<file path="config.mk">
export PLATFORM = ihp-sg13g2
export DESIGN_NAME = otp_bank_sched
export DESIGN_NICKNAME = d
export VERILOG_FILES = /design/src/rtl/otp_sched_pkg.sv /design/src/rtl/otp_sched_ring_ptr.sv /design/src/rtl/otp_bank_sched.sv
export SDC_FILE = /design/constraint.sdc
export NUM_CORES = 1
export LEC_CHECK = 0
export ABC_AREA = 1
export BUFFER_PORTS_ARGS = -buffer_cell sg13g2_buf_4
export CORE_AREA = 25 25 102 105
export DETAILED_ROUTE_END_ITERATION = 12
export DIE_AREA = 0 0 127 130
export PLACE_DENSITY_LB_ADDON = 0.05
export SLEW_MARGIN = 40
export SYNTH_ARGS = -nofsm -noshare
export SYNTH_HDL_FRONTEND = slang
export SYNTH_HIERARCHICAL = 1
export SYNTH_SLANG_ARGS = --single-unit
export TNS_END_PERCENT = 100
</file>
<file path="constraint.sdc">
create_clock -name iclk -period 3.03 [get_ports iclk]
set_clock_uncertainty 0.1 [all_clocks]
set_input_delay 0.4545 -clock iclk [delete_from_list [all_inputs] [get_ports iclk]]
set_output_delay 0.4545 -clock iclk [all_outputs]
set_load 0.02 [all_outputs]
</file>
<file path="src/rtl/otp_sched_pkg.sv">
// Shared state encodings and width helpers for the OTP bank scheduler.
package otp_sched_pkg;

    localparam int unsigned OTP_RAM_BLOCKS = 8;
    localparam int unsigned OTP_STALL_W    = 16;

    typedef enum logic {
        P_IDLE = 1'b0,
        P_FILL = 1'b1
    } prod_state_e;

    typedef enum logic [1:0] {
        C_IDLE = 2'd0,
        C_WAIT = 2'd1,
        C_HOLD = 2'd2
    } cons_state_e;

    function automatic int unsigned sel_w(input int unsigned blocks);
        return $clog2(blocks);
    endfunction

    // Occupancy needs one extra bit so that "all blocks full" is representable.
    function automatic int unsigned occ_w(input int unsigned blocks);
        return $clog2(blocks) + 1;
    endfunction

endpackage

</file>
<file path="src/rtl/otp_sched_ring_ptr.sv">
// Modulo-RAM_BLOCKS ring pointer; wraps through power-of-2 truncation, clear wins over inc.
module otp_sched_ring_ptr
    import otp_sched_pkg::*;
#(
    parameter int unsigned RAM_BLOCKS = OTP_RAM_BLOCKS,
    localparam int unsigned SW = sel_w(RAM_BLOCKS)
) (
    input  logic          iclk,
    input  logic          irst_n,
    input  logic          iclr,
    input  logic          iinc,
    output logic [SW-1:0] optr
);

    logic [SW-1:0] ptr_q;

    always_ff @(posedge iclk or negedge irst_n) begin
        if (!irst_n) begin
            ptr_q <= '0;
        end else if (iclr) begin
            ptr_q <= '0;
        end else if (iinc) begin
            ptr_q <= ptr_q + SW'(1);
        end
    end

    assign optr = ptr_q;

endmodule

</file>
<file path="src/rtl/otp_bank_sched.sv">
// Ring scheduler handing OTP RAM blocks from otp_gen (producer) to sd (consumer).
// Define OTP_SCHED_STATS_EN to enable the saturating consumer stall counter.
module otp_bank_sched
    import otp_sched_pkg::*;
#(
    parameter int unsigned RAM_BLOCKS = OTP_RAM_BLOCKS,
    parameter int unsigned STALL_W    = OTP_STALL_W,
    localparam int unsigned SW        = sel_w(RAM_BLOCKS),
    localparam int unsigned OCC_W     = occ_w(RAM_BLOCKS)
) (
    input  logic               iclk,
    input  logic               irst_n,
    input  logic               iflush,
    output logic               ofill_start,
    output logic [SW-1:0]      ofill_sel,
    input  logic               ifill_done,
    input  logic               iblk_req,
    output logic               oblk_grant,
    output logic [SW-1:0]      oblk_sel,
    input  logic               iblk_release,
    output logic [OCC_W-1:0]   oocc,
    output logic               oempty,
    output logic               ofull,
    output logic               oerr,
    output logic [STALL_W-1:0] ostall_cnt
);

    localparam logic [OCC_W-1:0] OCC_MAX = OCC_W'(RAM_BLOCKS);

    prod_state_e      p_state_q, p_state_d;
    cons_state_e      c_state_q, c_state_d;
    logic [OCC_W-1:0] occ_q, occ_d;
    logic             fill_start_q, fill_start_d;
    logic [SW-1:0]    fill_sel_q, fill_sel_d;
    logic             err_q, err_d;
    logic             fill_ok, rel_ok;
    logic [SW-1:0]    wr_ptr, rd_ptr;

    always_comb begin
        p_state_d    = p_state_q;
        c_state_d    = c_state_q;
        occ_d        = occ_q;
        fill_start_d = 1'b0;
        fill_sel_d   = fill_sel_q;
        err_d        = err_q;
        fill_ok      = 1'b0;
        rel_ok       = 1'b0;

        if (iflush) begin
            p_state_d  = P_IDLE;
            c_state_d  = C_IDLE;
            occ_d      = '0;
            fill_sel_d = '0;
        end else begin
            fill_ok = ifill_done && (p_state_q == P_FILL);
            rel_ok  = iblk_release && (c_state_q == C_HOLD);
            if (ifill_done && !fill_ok) err_d = 1'b1;
            if (iblk_release && !rel_ok) err_d = 1'b1;
            // Over/underflow events are flagged and dropped rather than corrupting occ.
            if (fill_ok && !rel_ok && (occ_q == OCC_MAX)) begin
                err_d   = 1'b1;
                fill_ok = 1'b0;
            end
            if (rel_ok && !fill_ok && (occ_q == '0)) begin
                err_d  = 1'b1;
                rel_ok = 1'b0;
            end

            case ({fill_ok, rel_ok})
                2'b10:   occ_d = occ_q + OCC_W'(1);
                2'b01:   occ_d = occ_q - OCC_W'(1);
                default: occ_d = occ_q;
            endcase

            case (p_state_q)
                P_IDLE: begin
                    if (occ_q < OCC_MAX) begin
                        p_state_d    = P_FILL;
                        fill_start_d = 1'b1;
                        fill_sel_d   = wr_ptr;
                    end
                end
                P_FILL: if (fill_ok) p_state_d = P_IDLE;
                default: p_state_d = P_IDLE;
            endcase

            unique case (c_state_q)
                C_IDLE: begin
                    if (iblk_req) c_state_d = (occ_q != '0) ? C_HOLD : C_WAIT;
                end
                C_WAIT: begin
                    if (!iblk_req) c_state_d = C_IDLE;
                    else if (occ_q != '0) c_state_d = C_HOLD;
                end
                C_HOLD: if (rel_ok) c_state_d = C_IDLE;
                default: c_state_d = C_IDLE;
            endcase
        end
    end

    always_ff @(posedge iclk or negedge irst_n) begin
        if (!irst_n) begin
            p_state_q    <= P_IDLE;
            c_state_q    <= C_IDLE;
            occ_q        <= '0;
            fill_start_q <= 1'b0;
            fill_sel_q   <= '0;
            err_q        <= 1'b0;
        end else begin
            p_state_q    <= p_state_d;
            c_state_q    <= c_state_d;
            occ_q        <= occ_d;
            fill_start_q <= fill_start_d;
            fill_sel_q   <= fill_sel_d;
            err_q        <= err_d;
        end
    end

    otp_sched_ring_ptr #(
        .RAM_BLOCKS (RAM_BLOCKS)
    ) u_wr_ptr (
        .iclk   (iclk),
        .irst_n (irst_n),
        .iclr   (iflush),
        .iinc   (fill_ok),
        .optr   (wr_ptr)
    );

    otp_sched_ring_ptr #(
        .RAM_BLOCKS (RAM_BLOCKS)
    ) u_rd_ptr (
        .iclk   (iclk),
        .irst_n (irst_n),
        .iclr   (iflush),
        .iinc   (rel_ok),
        .optr   (rd_ptr)
    );

`ifdef OTP_SCHED_STATS_EN
    logic [STALL_W-1:0] stall_q;

    always_ff @(posedge iclk or negedge irst_n) begin
        if (!irst_n) begin
            stall_q <= '0;
        end else if ((c_state_q == C_WAIT) && (stall_q != '1)) begin
            stall_q <= stall_q + STALL_W'(1);
        end
    end

    assign ostall_cnt = stall_q;
`else
    assign ostall_cnt = '0;
`endif

    assign ofill_start = fill_start_q;
    assign ofill_sel   = fill_sel_q;
    assign oblk_grant  = (c_state_q == C_HOLD);
    assign oblk_sel    = rd_ptr;
    assign oocc        = occ_q;
    assign oempty      = (occ_q == '0);
    assign ofull       = (occ_q == OCC_MAX);
    assign oerr        = err_q;

endmodule

</file>
Yosys cells after proc, flatten, opt, wreduce, memory -nomap -nowiden
Index checks and enable logic that the tools add are counted.
Widths: inputs -> output; s select.
- input bits: 6
- logic and storage cells: 78
- RAM bits: 0
- bits in latches: 0
- register bits: 18
- memory bits (read-only): 0
- output and inout bits: 31
- memories kept: 0
- bitwise logic cells: 2
- multipliers: 0
- equal/unequal tests: 9
- reduce and logical (&&, ||, !) cells: 22
- $add $sub $neg: 4
- order comparisons: 1
- div/mod/pow operators: 0
- shifts and indexed selects: 0
- multiplexer cells: 32
- operators by type and width (operator ; count):
    $mux 3 ; 7
    $mux 1 ; 15
    $mux 2 ; 6
    $logic_and 1x1->1 ; 8
    $pmux 4 s2 ; 1
    $reduce_bool 4->1 ; 2
    $add 3x1->3 const B ; 2
    $pmux 2 s3 ; 1
    $reduce_bool 2->1 ; 3
    $add 4x1->4 const B ; 1
    $eq 2x1->1 const B ; 2
    $eq 2x2->1 const B ; 2
    $eq 4x4->1 const B ; 1
    $logic_not 4->1 ; 1
    $lt 4x4->1 const B ; 1
    $mux 4 ; 1
    $ne 4x4->1 const B ; 1
    $reduce_and 2->1 ; 2
    $sub 4x1->4 const B ; 1
    $logic_not 1->1 ; 3
    $ne 3x2->1 const B ; 1
    $ne 3x3->1 const B ; 1
    $reduce_and 3->1 ; 1
    $reduce_bool 3->1 ; 1
    other kinds (4) ; 5

Longest topological paths before layout
Gate-level depths: netlist of the first run.
- depth in word-level cells: 15
- mapped depth: 11
- mapped depth without buffers: 11

Cells and area by module
Netlist of the first run, hierarchy kept.
- modules (own cells, without submodules) (module ; cells each ; area each (um^2) ; instances):
    otp_bank_sched ; 117 ; 1462.4 ; 1
    otp_sched_ring_ptr ; 17 ; 259.5 ; 2

Worst setup path before layout of the first run
Ideal clock, no wire load.
- path type: input to register
- from: input iblk_release
- to: register occ_q[3], in the netlist oocc[3]
- path buffers: 0
- cell stages on the path: 10
- data required time: 2.813 ns
- library setup time: 0.117 ns
- arrival time: 1.092 ns
- path slack: 1.721 ns
- cell sequence: nand3_1 -> nor2b_2 -> nand2_2 -> nand2_2 -> a21oi_2 -> nor2b_2 -> nor3_2 -> nor2b_2 -> nand2_1 -> nand2_1
- cells in the longest elaborated chain, start to end: 14
- ends and longest elaborated chain (item ; RTL line ; source):
    start, declared ; otp_bank_sched.sv:20 ; input logic iblk_release,
    $logic_and 1x1->1 * ; otp_bank_sched.sv:56 ; rel_ok = iblk_release && (c_state_q == C_HOLD);
    $logic_not 1->1 ; otp_bank_sched.sv:60 ; if (fill_ok && !rel_ok && (occ_q == OCC_MAX)) begin
    $logic_and 1x1->1 (2 in a row) ; otp_bank_sched.sv:60 ;
    $mux 1 ; otp_bank_sched.sv:60 ;
    $mux 1 ; otp_bank_sched.sv:49 ; if (iflush) begin
    $logic_not 1->1 ; otp_bank_sched.sv:64 ; if (rel_ok && !fill_ok && (occ_q == '0)) begin
    $logic_and 1x1->1 (2 in a row) ; otp_bank_sched.sv:64 ;
    $mux 1 ; otp_bank_sched.sv:64 ;
    $mux 1 ; otp_bank_sched.sv:49 ;
    $eq 2x1->1 or $eq 2x2->1 (tied branches) ; otp_bank_sched.sv:69 ; case ({fill_ok, rel_ok})
    $pmux 4 s2 ; otp_bank_sched.sv:69 ;
    $mux 4 ; otp_bank_sched.sv:49 ;
    end signal, assigned ; otp_bank_sched.sv:105 ; occ_q <= '0;
    end signal, assigned ; otp_bank_sched.sv:112 ; occ_q <= occ_d;
    end, declared ; otp_bank_sched.sv:32 ; logic [OCC_W-1:0] occ_q, occ_d;
Mark *: on every way between the ends. The rest lies on a longest branch, timed or not. The select of a mux whose other input is x is not followed.
A chain may end at the register's enable or synchronous reset.

Final worst setup path of the first run
- from: register occ_q[0], in the netlist oocc[0]
- to: output oempty
- cells in the longest elaborated chain, start to end: 1
- ends and longest elaborated chain (item ; RTL line ; source):
    $logic_not 4->1 ; otp_bank_sched.sv:160 ; assign oempty = (occ_q == '0);
    end, declared ; otp_bank_sched.sv:22 ; output logic oempty,
Every way passes these cells.

==> run_results.csv, run 1 <==
group,metric,value,unit
timing,timing.hold.ws,0.191,ns
timing,tightest_slew,0.239,ns
cts,postCtsSetupBuffers,0,
detailed_routing,wirelength_metal2,2.05,mm
cts,clockBufferDepth,2,
timing,fin_crit,1.49,ns
global_route,grt_pass1_wl,5.99,mm
power,switchingPower,0.264,mW
logic_synthesis,ys_seq_area_share,44.5,%
timing,hold_viol,0,
die,rows,20,
place,place_congestion,0.506,
finish,diodes,0,
die,core-area,5770,µm²
worst_setup_path,r2r_slack,1.74,ns
die,tap_cells,0,
cts,htreeDepth,2,
global_route,antenna_found_initial,0,
min_path,hold_end,"oerr$_DFFE_PN0P_",
detailed_routing,drc,0,
worst_setup_path,r2r-end,"u_rd_ptr/optr[1]$_DFFE_PN0P_",
worst_setup_path,cp_data_arrival_time,0.93,ns
outcome,status,"completed",
worst_setup_path,required,2.48,ns
power,power.leakage,219,nW
worst_setup_path,startpoint,"oocc[0]$_DFFE_PN0P_",
power,ir_worst_vdd,2400,µV
die,boundaryPins,37,
cts,clockRootBuffer,"buf_4",
cts,cts-buffers-inserted,5,
detailed_routing,vias,906,
logic_synthesis,syn_area_per_cell,13.1,µm²
power,p_int,0.570,mW
finish,design_area,2360,µm²
detailed_routing,dr.pass1.iters,4,
die,dieWidth,127,µm
timing,fin_ws,1.54,ns
logic_synthesis,ys_warn_count,5,
global_route,first_global_vias,931,
timing,max_freq,671,MHz
global_route,grt_use_total,3.35,%
logic_synthesis,synth_cell_types,22,
finish,drive_gt1_share,25.1,%
cts,cts.sinks,18,
die,dieArea,16500,µm²
timing,fanout_violations,0,
detailed_routing,vias_per_cell,5.06,
power,p_per_area,353,nW/µm²
place,place_inst,172,
worst_setup_path,worstSetupPathType,"flop to primary output",
timing,setup_viol,0,
cts,clkLatencyLatePin,0.19,ns
worst_setup_path,crit_fanout,8,
place,place_ws,1.53,ns
detailed_routing,ant_nets,0,
min_path,holdPathStages,1,
detailed_routing,drtIter0Drc,31,
cts,ctsResizeCount,0,
die,die-height,130,µm
worst_setup_path,r2r-start,"oocc[0]$_DFFE_PN0P_",
detailed_routing,drt-total-wl,3.96,mm
finish,final_core_util,40.9,%
flow_run,maxCapViolCount,0,
logic_synthesis,ys_seq_elements,18,
place,port_buffers,20,
min_path,hp-start,"oerr$_DFFE_PN0P_",
global_route,overflow,0,
power,switching_share,31.7,%
detailed_routing,wl_per_cell,22.1,µm
worst_setup_path,critPathLaunchType,"flop",
place,post_dp_cell_area,2280,µm²
finish,fin_nets,185,
logic_synthesis,syn_inst,151,
power,pwr-share-clk,14.6,%
min_path,holdCritPathClass,"flop to flop",
worst_setup_path,critPathCaptureType,"primary output",
power,combPwrFrac,34.0,%
power,finalPower,0.835,mW
cts,clk_pin_slew,0.04,ns
place,dp_hpwl,3.28,mm
logic_synthesis,synth_area,1980,µm²
timing,fin_crit_sh,49.2,%
cts,hold_buffers,0,
finish,instances_no_fill,179,
timing,slew_violations,0,
worst_setup_path,r2r_cells,10,
die,start_util,34.3,%
timing,setup-tns-final,0,ns
power,pwr-share-seq,51.3,%
detailed_routing,wl_metal3,1.90,mm
global_route,grt_max_degree,9,
timing,rsz0062_at_grt,"false",
detailed_routing,wl_metal4,11,µm
cts,cts_tree,"done",
timing,slew_headroom,90.5,%
finish,syn_to_final_growth,19.2,%
worst max-delay path, stage by stage, from the launching register on:
cell and delay (ns):
dfrbpq_1 0.26, nor2_1 0.09, nand3_1 0.14, inv_1 0.12
buf_4 0.13
area by class of cell:
cell class | instances | area [µm²]
Multi-Input combinational cell | 89 | 816
Tie cell | 16 | 116
Sequential cell | 18 | 882
Fill cell | 387 | 3410
Timing Repair Buffer | 23 | 312
Inverter | 26 | 152
Clock buffer | 5 | 72.6
Clock inverter | 2 | 10.9
cell families after synthesis:
group | after synthesis | synth area share, %
flip-flops | 18 | 44.5
other | 1 | 0.366
AO/OA/AOI/OAI | 17 | 8.42
buffers and inverters | 43 | 13.9
AND/OR/NAND/NOR | 72 | 32.8
flip-flops by register name (all words and copies together) (netlist names):
| signal | cells |
|---|---|
| oerr | 1 |
| ofill_start | 1 |
| oocc | 4 |
| u_rd_ptr/optr | 3 |
| p_state_q | 1 |
| ofill_sel | 3 |
| c_state_q | 2 |
| u_wr_ptr/optr | 3 |
placed cells by master, fill, tap and decap left out, drive strengths merged:
| cell type | instances |
|---|---|
| nor4 | 1 |
| a21oi | 6 |
| nand4 | 1 |
| buf | 28 |
| nand2b | 1 |
| nand2 | 29 |
| dfrbpq | 18 |
| o21ai | 9 |
| nor2b | 7 |
| nor3 | 10 |
| inv | 28 |
| nor2 | 13 |
| a21o | 2 |
| nand3 | 10 |
| tielo | 16 |
cell usage after synthesis (all sizes together):
library cell	number	area, µm²
a21o	2	25.4
tielo	1	7.26
nor4	1	21.8
nand2	29	225
nor3	10	105
nor2	13	105
nor2b	7	81.6
inv	26	152
nand3	10	90.7
dfrbpq	18	882
o21ai	9	81.6
nand2b	1	9.07
nand4	1	10.9
a21oi	6	59.9
buf	17	123
worst max-delay path by stage:
stage,endpoint,cells after the start,slack [ns]
2_1_floorplan,oocc[3]$_DFFE_PN0P_,10,1.72
3_3_place_gp,u_rd_ptr/optr[2]$_DFFE_PN0P_,10,1.52
3_5_place_dp,u_rd_ptr/optr[1]$_DFFE_PN0P_,10,1.53
4_1_cts,oempty,4,1.52
5_1_grt,oempty,4,1.41
6_report,oempty,4,1.54
power groups by stage:
stage / clock network [mW] / registers [mW] / logic, mW
2_1_floorplan: 0 / 0.441 / 0.171
3_3_place_gp: 0 / 0.432 / 0.288
3_5_place_dp: 0 / 0.433 / 0.287
4_1_cts: 0.128 / 0.429 / 0.289
5_1_grt: 0.137 / 0.436 / 0.314
6_report: 0.122 / 0.429 / 0.284
layer usage:
metal | vias to the layer above | global-route usage [%] | part of all wire (%)
Metal1 | 514 | - | -
Metal2 | 388 | 7.55 | 52
Metal3 | 4 | 5.97 | 48
Metal4 | 0 | 0 | 0.28
Metal5 | - | 0 | 0
No activity file was read; power rests on OpenSTA's default activity.
==> run 2: changes to the inputs <==
ABC_AREA = 0   (was 1)
CORE_AREA = 25 25 100 103   (was 25 25 102 105)
DIE_AREA = 0 0 125 128   (was 0 0 127 130)
clock period = 1.5 ns   (was 3.03 ns; I/O delays follow)
==> run 2 against run 1 <==
Net effect:
- clock power increased by 98%
- die area is 3.1% lower
- sequential cell count did not move
- hold slack lost 0.075 ns
- first-iteration DRC count increased by 130%
- via count down 2.5%
- design area shrank 3.6%
- non-clock buffer count rose by 7
- critical path type is now flop to flop
==> run_results.csv, run 2 <==
group,metric,value,unit
outcome,status,"completed",
timing,setup_viol,0,
detailed_routing,drtIter0Drc,70,
cts,cts-buffers-inserted,5,
timing,slew_headroom,89.4,%
finish,syn_to_final_growth,20.3,%
logic_synthesis,synth_top_area_share,46.6,%
worst_setup_path,cp_common_cell,"nor2_1",
logic_synthesis,ys_seq_area_share,46.6,%
power,ir_worst_vdd,5240,µV
finish,layout_common_cells,"buf_4, dfrbpq_1, tielo",
worst_setup_path,r2r_cells,6,
finish,instances_no_fill,158,
min_path,holdPathStages,2,
die,rows,20,
die,tap_cells,0,
place,port_buffers,20,
global_route,grt_pass1_wl,6.27,mm
worst_setup_path,crit_fanout,6,
timing,fanout_violations,0,
global_route,antenna_found_initial,0,
timing,rsz0062_at_grt,"false",
timing,tightest_slew,0.266,ns
logic_synthesis,synth_top_cell_by_area,"dfrbpq_1",
cts,clkLatencyLatePin,0.19,ns
global_route,overflow,0,
logic_synthesis,synth_area,1890,µm²
die,die-height,128,µm
flow_run,maxCapViolCount,0,
worst_setup_path,r2r-start,"oocc[2]$_DFFE_PN0P_",
timing,slew_violations,0,
logic_synthesis,synth_area_leaders,"dfrbpq_1, buf_1, nor2_1",
timing,hold_viol,0,
timing,setup-tns-final,0,ns
worst_setup_path,cp_data_arrival_time,1.23,ns
detailed_routing,drt-total-wl,4.06,mm
cts,postCtsSetupBuffers,0,
finish,drive_gt1_share,18.4,%
logic_synthesis,ys_seq_elements,18,
cts,hold_buffers,0,
power,p_per_area,454,nW/µm²
timing,max_freq,788,MHz
cts,clockRootBuffer,"buf_4",
die,dieArea,16000,µm²
die,core-area,5620,µm²
logic_synthesis,synth_flop_cell,"dfrbpq_1",
logic_synthesis,synth.most_common_cell,"dfrbpq_1",
worst_setup_path,cp_cell_sequence,"or4_2 -> nor2_1 -> nor3_1 -> nand3_1 -> xor2_1 -> nor2_1",
global_route,first_global_vias,940,
worst_setup_path,critPathLaunchType,"flop",
cts,clockBufferDepth,2,
detailed_routing,ant_nets,0,
logic_synthesis,synthTopCellsByCount,"dfrbpq_1, buf_1, nor2_1, a21oi_1, nand2_1",
cts,ctsResizeCount,0,
finish,final_common_cell,"buf_4",
min_path,hp-start,"iflush",
detailed_routing,wl_metal4,43,µm
min_path,holdCritPathClass,"input port to flop",
place,place_congestion,0.500,
timing,fin_crit,1.27,ns
finish,diodes,0,
worst_setup_path,r2r_slack,0.23,ns
die,start_util,33.6,%
place,place_inst,151,
worst_setup_path,crit_family,"simple AND/OR/NAND/NOR gates",
worst_setup_path,worstSetupPathType,"flop to flop",
cts,clk_pin_slew,0.04,ns
finish,largest_reg_flops,4,
finish,fin_nets,164,
worst_setup_path,path_buf_inv,0,
timing,fin_crit_sh,84.6,%
cts,cts.sinks,18,
logic_synthesis,ys_warn_count,5,
detailed_routing,dr.pass1.iters,4,
detailed_routing,vias_per_cell,5.59,
detailed_routing,wirelength_metal2,2.20,mm
worst_setup_path,cp.depth,6,
die,boundaryPins,37,
place,dp_hpwl,3.19,mm
worst_setup_path,r2r-end,"u_rd_ptr/optr[2]$_DFFE_PN0P_",
detailed_routing,wl_per_cell,25.7,µm
logic_synthesis,syn_area_per_cell,15.0,µm²
min_path,hold_end,"oocc[1]$_DFFE_PN0P_",
logic_synthesis,synth_cell_types,29,
worst_setup_path,max_stage_delay,0.25,ns
cts,htreeDepth,2,
worst_setup_path,critPathCaptureType,"flop",
detailed_routing,drc,0,
cts,cts_tree,"done",
power,power.leakage,217,nW
logic_synthesis,syn_inst,126,
die,dieWidth,125,µm
detailed_routing,wl_metal3,1.82,mm
detailed_routing,vias,883,
global_route,grt_use_total,3.60,%
worst_setup_path,required,1.46,ns
global_route,grt_max_degree,9,
worst_setup_path,critPathSlowestCell,"dfrbpq_1",
run 2: changes by cell type after synthesis, moves of 5 or more:
| cell | delta |
|---|---|
| nor3_1 | -5 |
| nor2b_2 | -5 |
| inv_1 | -14 |
| o21ai_1 | -7 |
| nand2_1 | -16 |
| nand3_1 | -6 |
run 2: area by class of cell:
class	count	area (µm²)
tie	16	116
inverter	9	54.4
sequential	18	882
multi-input combinational	78	778
clock buffer	5	72.6
fill	369	3350
clock inverter	2	10.9
timing repair buffer	30	363
run 2: logic make-up after synthesis:
kind of cell	share of synthesized area (%)
buffers and inverters	11.9
DFF	46.6
xor gates and xnor gates	5.37
AOI/OAI and AO/OA	7.66
muxes	0.959
and+or+nand+nor	27.1
other	0.384
run 2: power by group:
part,total (mW),switching [mW],internal [mW]
Sequential,0.669,0.00721,0.662
Combinational,0.123,0.0795,0.0433
Clock,0.241,0.114,0.126
run 2: through the flow:
| stage | cell area [µm²] | setup WS (ns) | power, mW | hold WS [ns] | utilization (%) |
|---|---|---|---|---|---|
| 2_1_floorplan | 2000 | 0.293 | 0.762 | 0.181 | - |
| 3_5_place_dp | 2190 | 0.145 | 0.797 | 0.184 | 39.0 |
| 4_1_cts | 2280 | 0.210 | 1.04 | 0.111 | 40.5 |
| 5_1_grt | 2280 | 0.109 | 1.08 | 0.115 | 40.5 |
| 6_report | 2280 | 0.230 | 1.03 | 0.116 | 40.5 |
| 3_3_place_gp | 2190 | 0.202 | 0.798 | 0.180 | 39.0 |
run 2: how the worst max path moves through the flow:
stage	from	endpoint
2_1_floorplan	iblk_release	u_wr_ptr/optr[2]$_DFFE_PN0P_
5_1_grt	c_state_q[1]$_DFFE_PN0P_	u_wr_ptr/optr[2]$_DFFE_PN0P_
3_3_place_gp	iblk_release	u_wr_ptr/optr[2]$_DFFE_PN0P_
3_5_place_dp	iblk_release	u_wr_ptr/optr[2]$_DFFE_PN0P_
6_report	oocc[2]$_DFFE_PN0P_	u_rd_ptr/optr[2]$_DFFE_PN0P_
4_1_cts	oocc[2]$_DFFE_PN0P_	u_rd_ptr/optr[2]$_DFFE_PN0P_
run 2: per-layer routing:
metal | global-route usage [%] | part of all wire [%]
Metal2 | 8.88 | 54
Metal3 | 5.92 | 45
Metal4 | 0 | 1.1
Metal5 | 0 | 0
==> run 3: changes to the inputs <==
clock period = 1.1 ns   (was 1.5 ns; I/O delays follow)
==> run 3 against run 2 <==
Net effect:
- maximum frequency rose by 18%
- sequential cell count did not move
- sequential share of layout area fell by 3.7 points
- total power rose by 40%
- via count rose by 9.4%
- clock power rose by 34%
- hold slack got worse by 0.075 ns
- critical path depth fell by 2
- cell count rose by 15%
- wire length rose by 2.6%
==> run_results.csv, run 3 (synthesis results as in run 2) <==
group,metric,value,unit
outcome,status,"completed",
timing,fin_crit,1.07,ns
worst_setup_path,cp_cell_sequence,"or4_2 -> buf_1 -> a22oi_1 -> mux2_1",
worst_setup_path,critPathSlowestCell,"or4_2",
detailed_routing,wl_per_cell,23.0,µm
worst_setup_path,critPathLaunchType,"flop",
finish,fin_nets,187,
die,rows,20,
finish,design_area,2550,µm²
global_route,grt_max_degree,9,
worst_setup_path,cp_data_arrival_time,1.05,ns
cts,clkLatencyLatePin,0.19,ns
die,dieWidth,125,µm
flow_run,maxCapViolCount,0,
timing,tightest_slew,0.171,ns
finish,final_common_cell,"buf_1",
place,place_ws,-0.0200,ns
finish,largest_reg_flops,4,
detailed_routing,wl_metal3,1.98,mm
detailed_routing,drc,0,
timing,timing.hold.ws,0.0407,ns
finish,final_core_util,45.3,%
detailed_routing,drtIter0Drc,38,
detailed_routing,vias,966,
min_path,holdCritPathClass,"input port to flop",
worst_setup_path,critPathCaptureType,"flop",
cts,cts-buffers-inserted,5,
power,power.leakage,201,nW
cts,cts_tree,"done",
timing,max_freq,932,MHz
timing,slew_headroom,93.2,%
timing,slew_violations,0,
detailed_routing,ant_nets,0,
die,die-height,128,µm
timing,fin_ws,0.0269,ns
finish,fillers,365,
detailed_routing,drt-total-wl,4.17,mm
global_route,overflow,0,
timing,setup_viol,0,
worst_setup_path,required,1.07,ns
global_route,grt_pass1_wl,6.54,mm
worst_setup_path,path_buf_inv,1,
cts,clockRootBuffer,"buf_4",
place,dp_hpwl,3.38,mm
power,p_int,1.17,mW
power,pwr-share-seq,63.3,%
finish,drive_gt1_share,26.5,%
timing,hold_viol,0,
power,ir_worst_vdd,3560,µV
place,place_congestion,0.494,
global_route,first_global_vias,1010,
die,tap_cells,0,
worst_setup_path,worstSetupPathType,"flop to flop",
timing,fanout_violations,0,
die,core-area,5620,µm²
cts,clk_pin_slew,0.04,ns
cts,cts.sinks,18,
power,switchingPower,0.281,mW
place,port_buffers,20,
die,dieArea,16000,µm²
detailed_routing,vias_per_cell,5.34,
detailed_routing,wl_metal4,78,µm
finish,layout_common_cells,"buf_1, buf_4, tielo",
detailed_routing,dr.pass1.iters,4,
finish,diodes,0,
die,start_util,33.6,%
power,combPwrFrac,14.3,%
worst_setup_path,crit_family,"simple AND/OR/NAND/NOR gates",
power,p_per_area,568,nW/µm²
detailed_routing,wirelength_metal2,2.11,mm
die,boundaryPins,37,
cts,htreeDepth,2,
finish,syn_to_final_growth,34.6,%
cts,hold_buffers,0,
worst_setup_path,crit_fanout,4,
timing,fin_crit_sh,97.6,%
cts,clockBufferDepth,2,
power,switching_share,19.4,%
place,post_dp_cell_area,2340,µm²
timing,rsz0062_at_grt,"true",
power,finalPower,1.45,mW
global_route,grt_use_total,3.74,%
worst_setup_path,max_stage_delay,0.30,ns
power,pwr-share-clk,22.4,%
global_route,antenna_found_initial,0,
[run 3: metrics by stage]
step                      TNS (ns)  std cells
after global routing        -0.219        181
after global placement           0        165
after CTS                        0        177
final                            0        181
after detailed placement   -0.0398        165
after floorplan                  0        141
[run 3: final cells by class]
| type | count | area [µm²] | area share, % |
|---|---|---|---|
| inverter | 9 | 54.4 | 2.14 |
| multi-input combinational | 78 | 829 | 32.5 |
| tie | 16 | 116 | 4.56 |
| clock buffer | 5 | 72.6 | 2.85 |
| timing repair buffer | 53 | 572 | 22.4 |
| clock inverter | 2 | 10.9 | 0.427 |
| sequential | 18 | 893 | 35.0 |
[run 3: metal layers]
layer / part of all wire, % / global-route usage [%] / up-vias
Metal1: - / - / 522
Metal2: 51 / 9.03 / 428
Metal3: 47 / 6.27 / 16
Metal4: 1.9 / 0 / 0
Metal5: 0 / 0 / -
[run 3: worst paths after layout]
check	start	end	slack [ns]	depth (start not counted)
setup / recovery	oocc[3]$_DFFE_PN0P_	oocc[0]$_DFFE_PN0P_	0.03	4
hold / removal	iflush	oocc[1]$_DFFE_PN0P_	0.04	2
setup reg to reg	oocc[3]$_DFFE_PN0P_	oocc[0]$_DFFE_PN0P_	0.03	4
hold reg to reg	oerr$_DFFE_PN0P_	oerr$_DFFE_PN0P_	0.19	1
max in group asynchronous	irst_n	oerr$_DFFE_PN0P_	0.60	2
min in group asynchronous	irst_n	oocc[0]$_DFFE_PN0P_	0.10	1
[run 3: power groups by stage]
stage / combinational (mW) / clock (mW) / sequential [mW]
4_1_cts: 0.196 / 0.340 / 0.915
2_1_floorplan: 0.114 / 0 / 0.929
6_report: 0.208 / 0.324 / 0.916
5_1_grt: 0.230 / 0.370 / 0.917
3_3_place_gp: 0.182 / 0 / 0.925
3_5_place_dp: 0.181 / 0 / 0.926
[run 3: repair_timing]
item | in CTS | in global routing
gates resized for setup | 3 | 10
setup endpoints to repair | 3 | 12
pin swaps | 4 | 4
setup buffers | 5 | 4
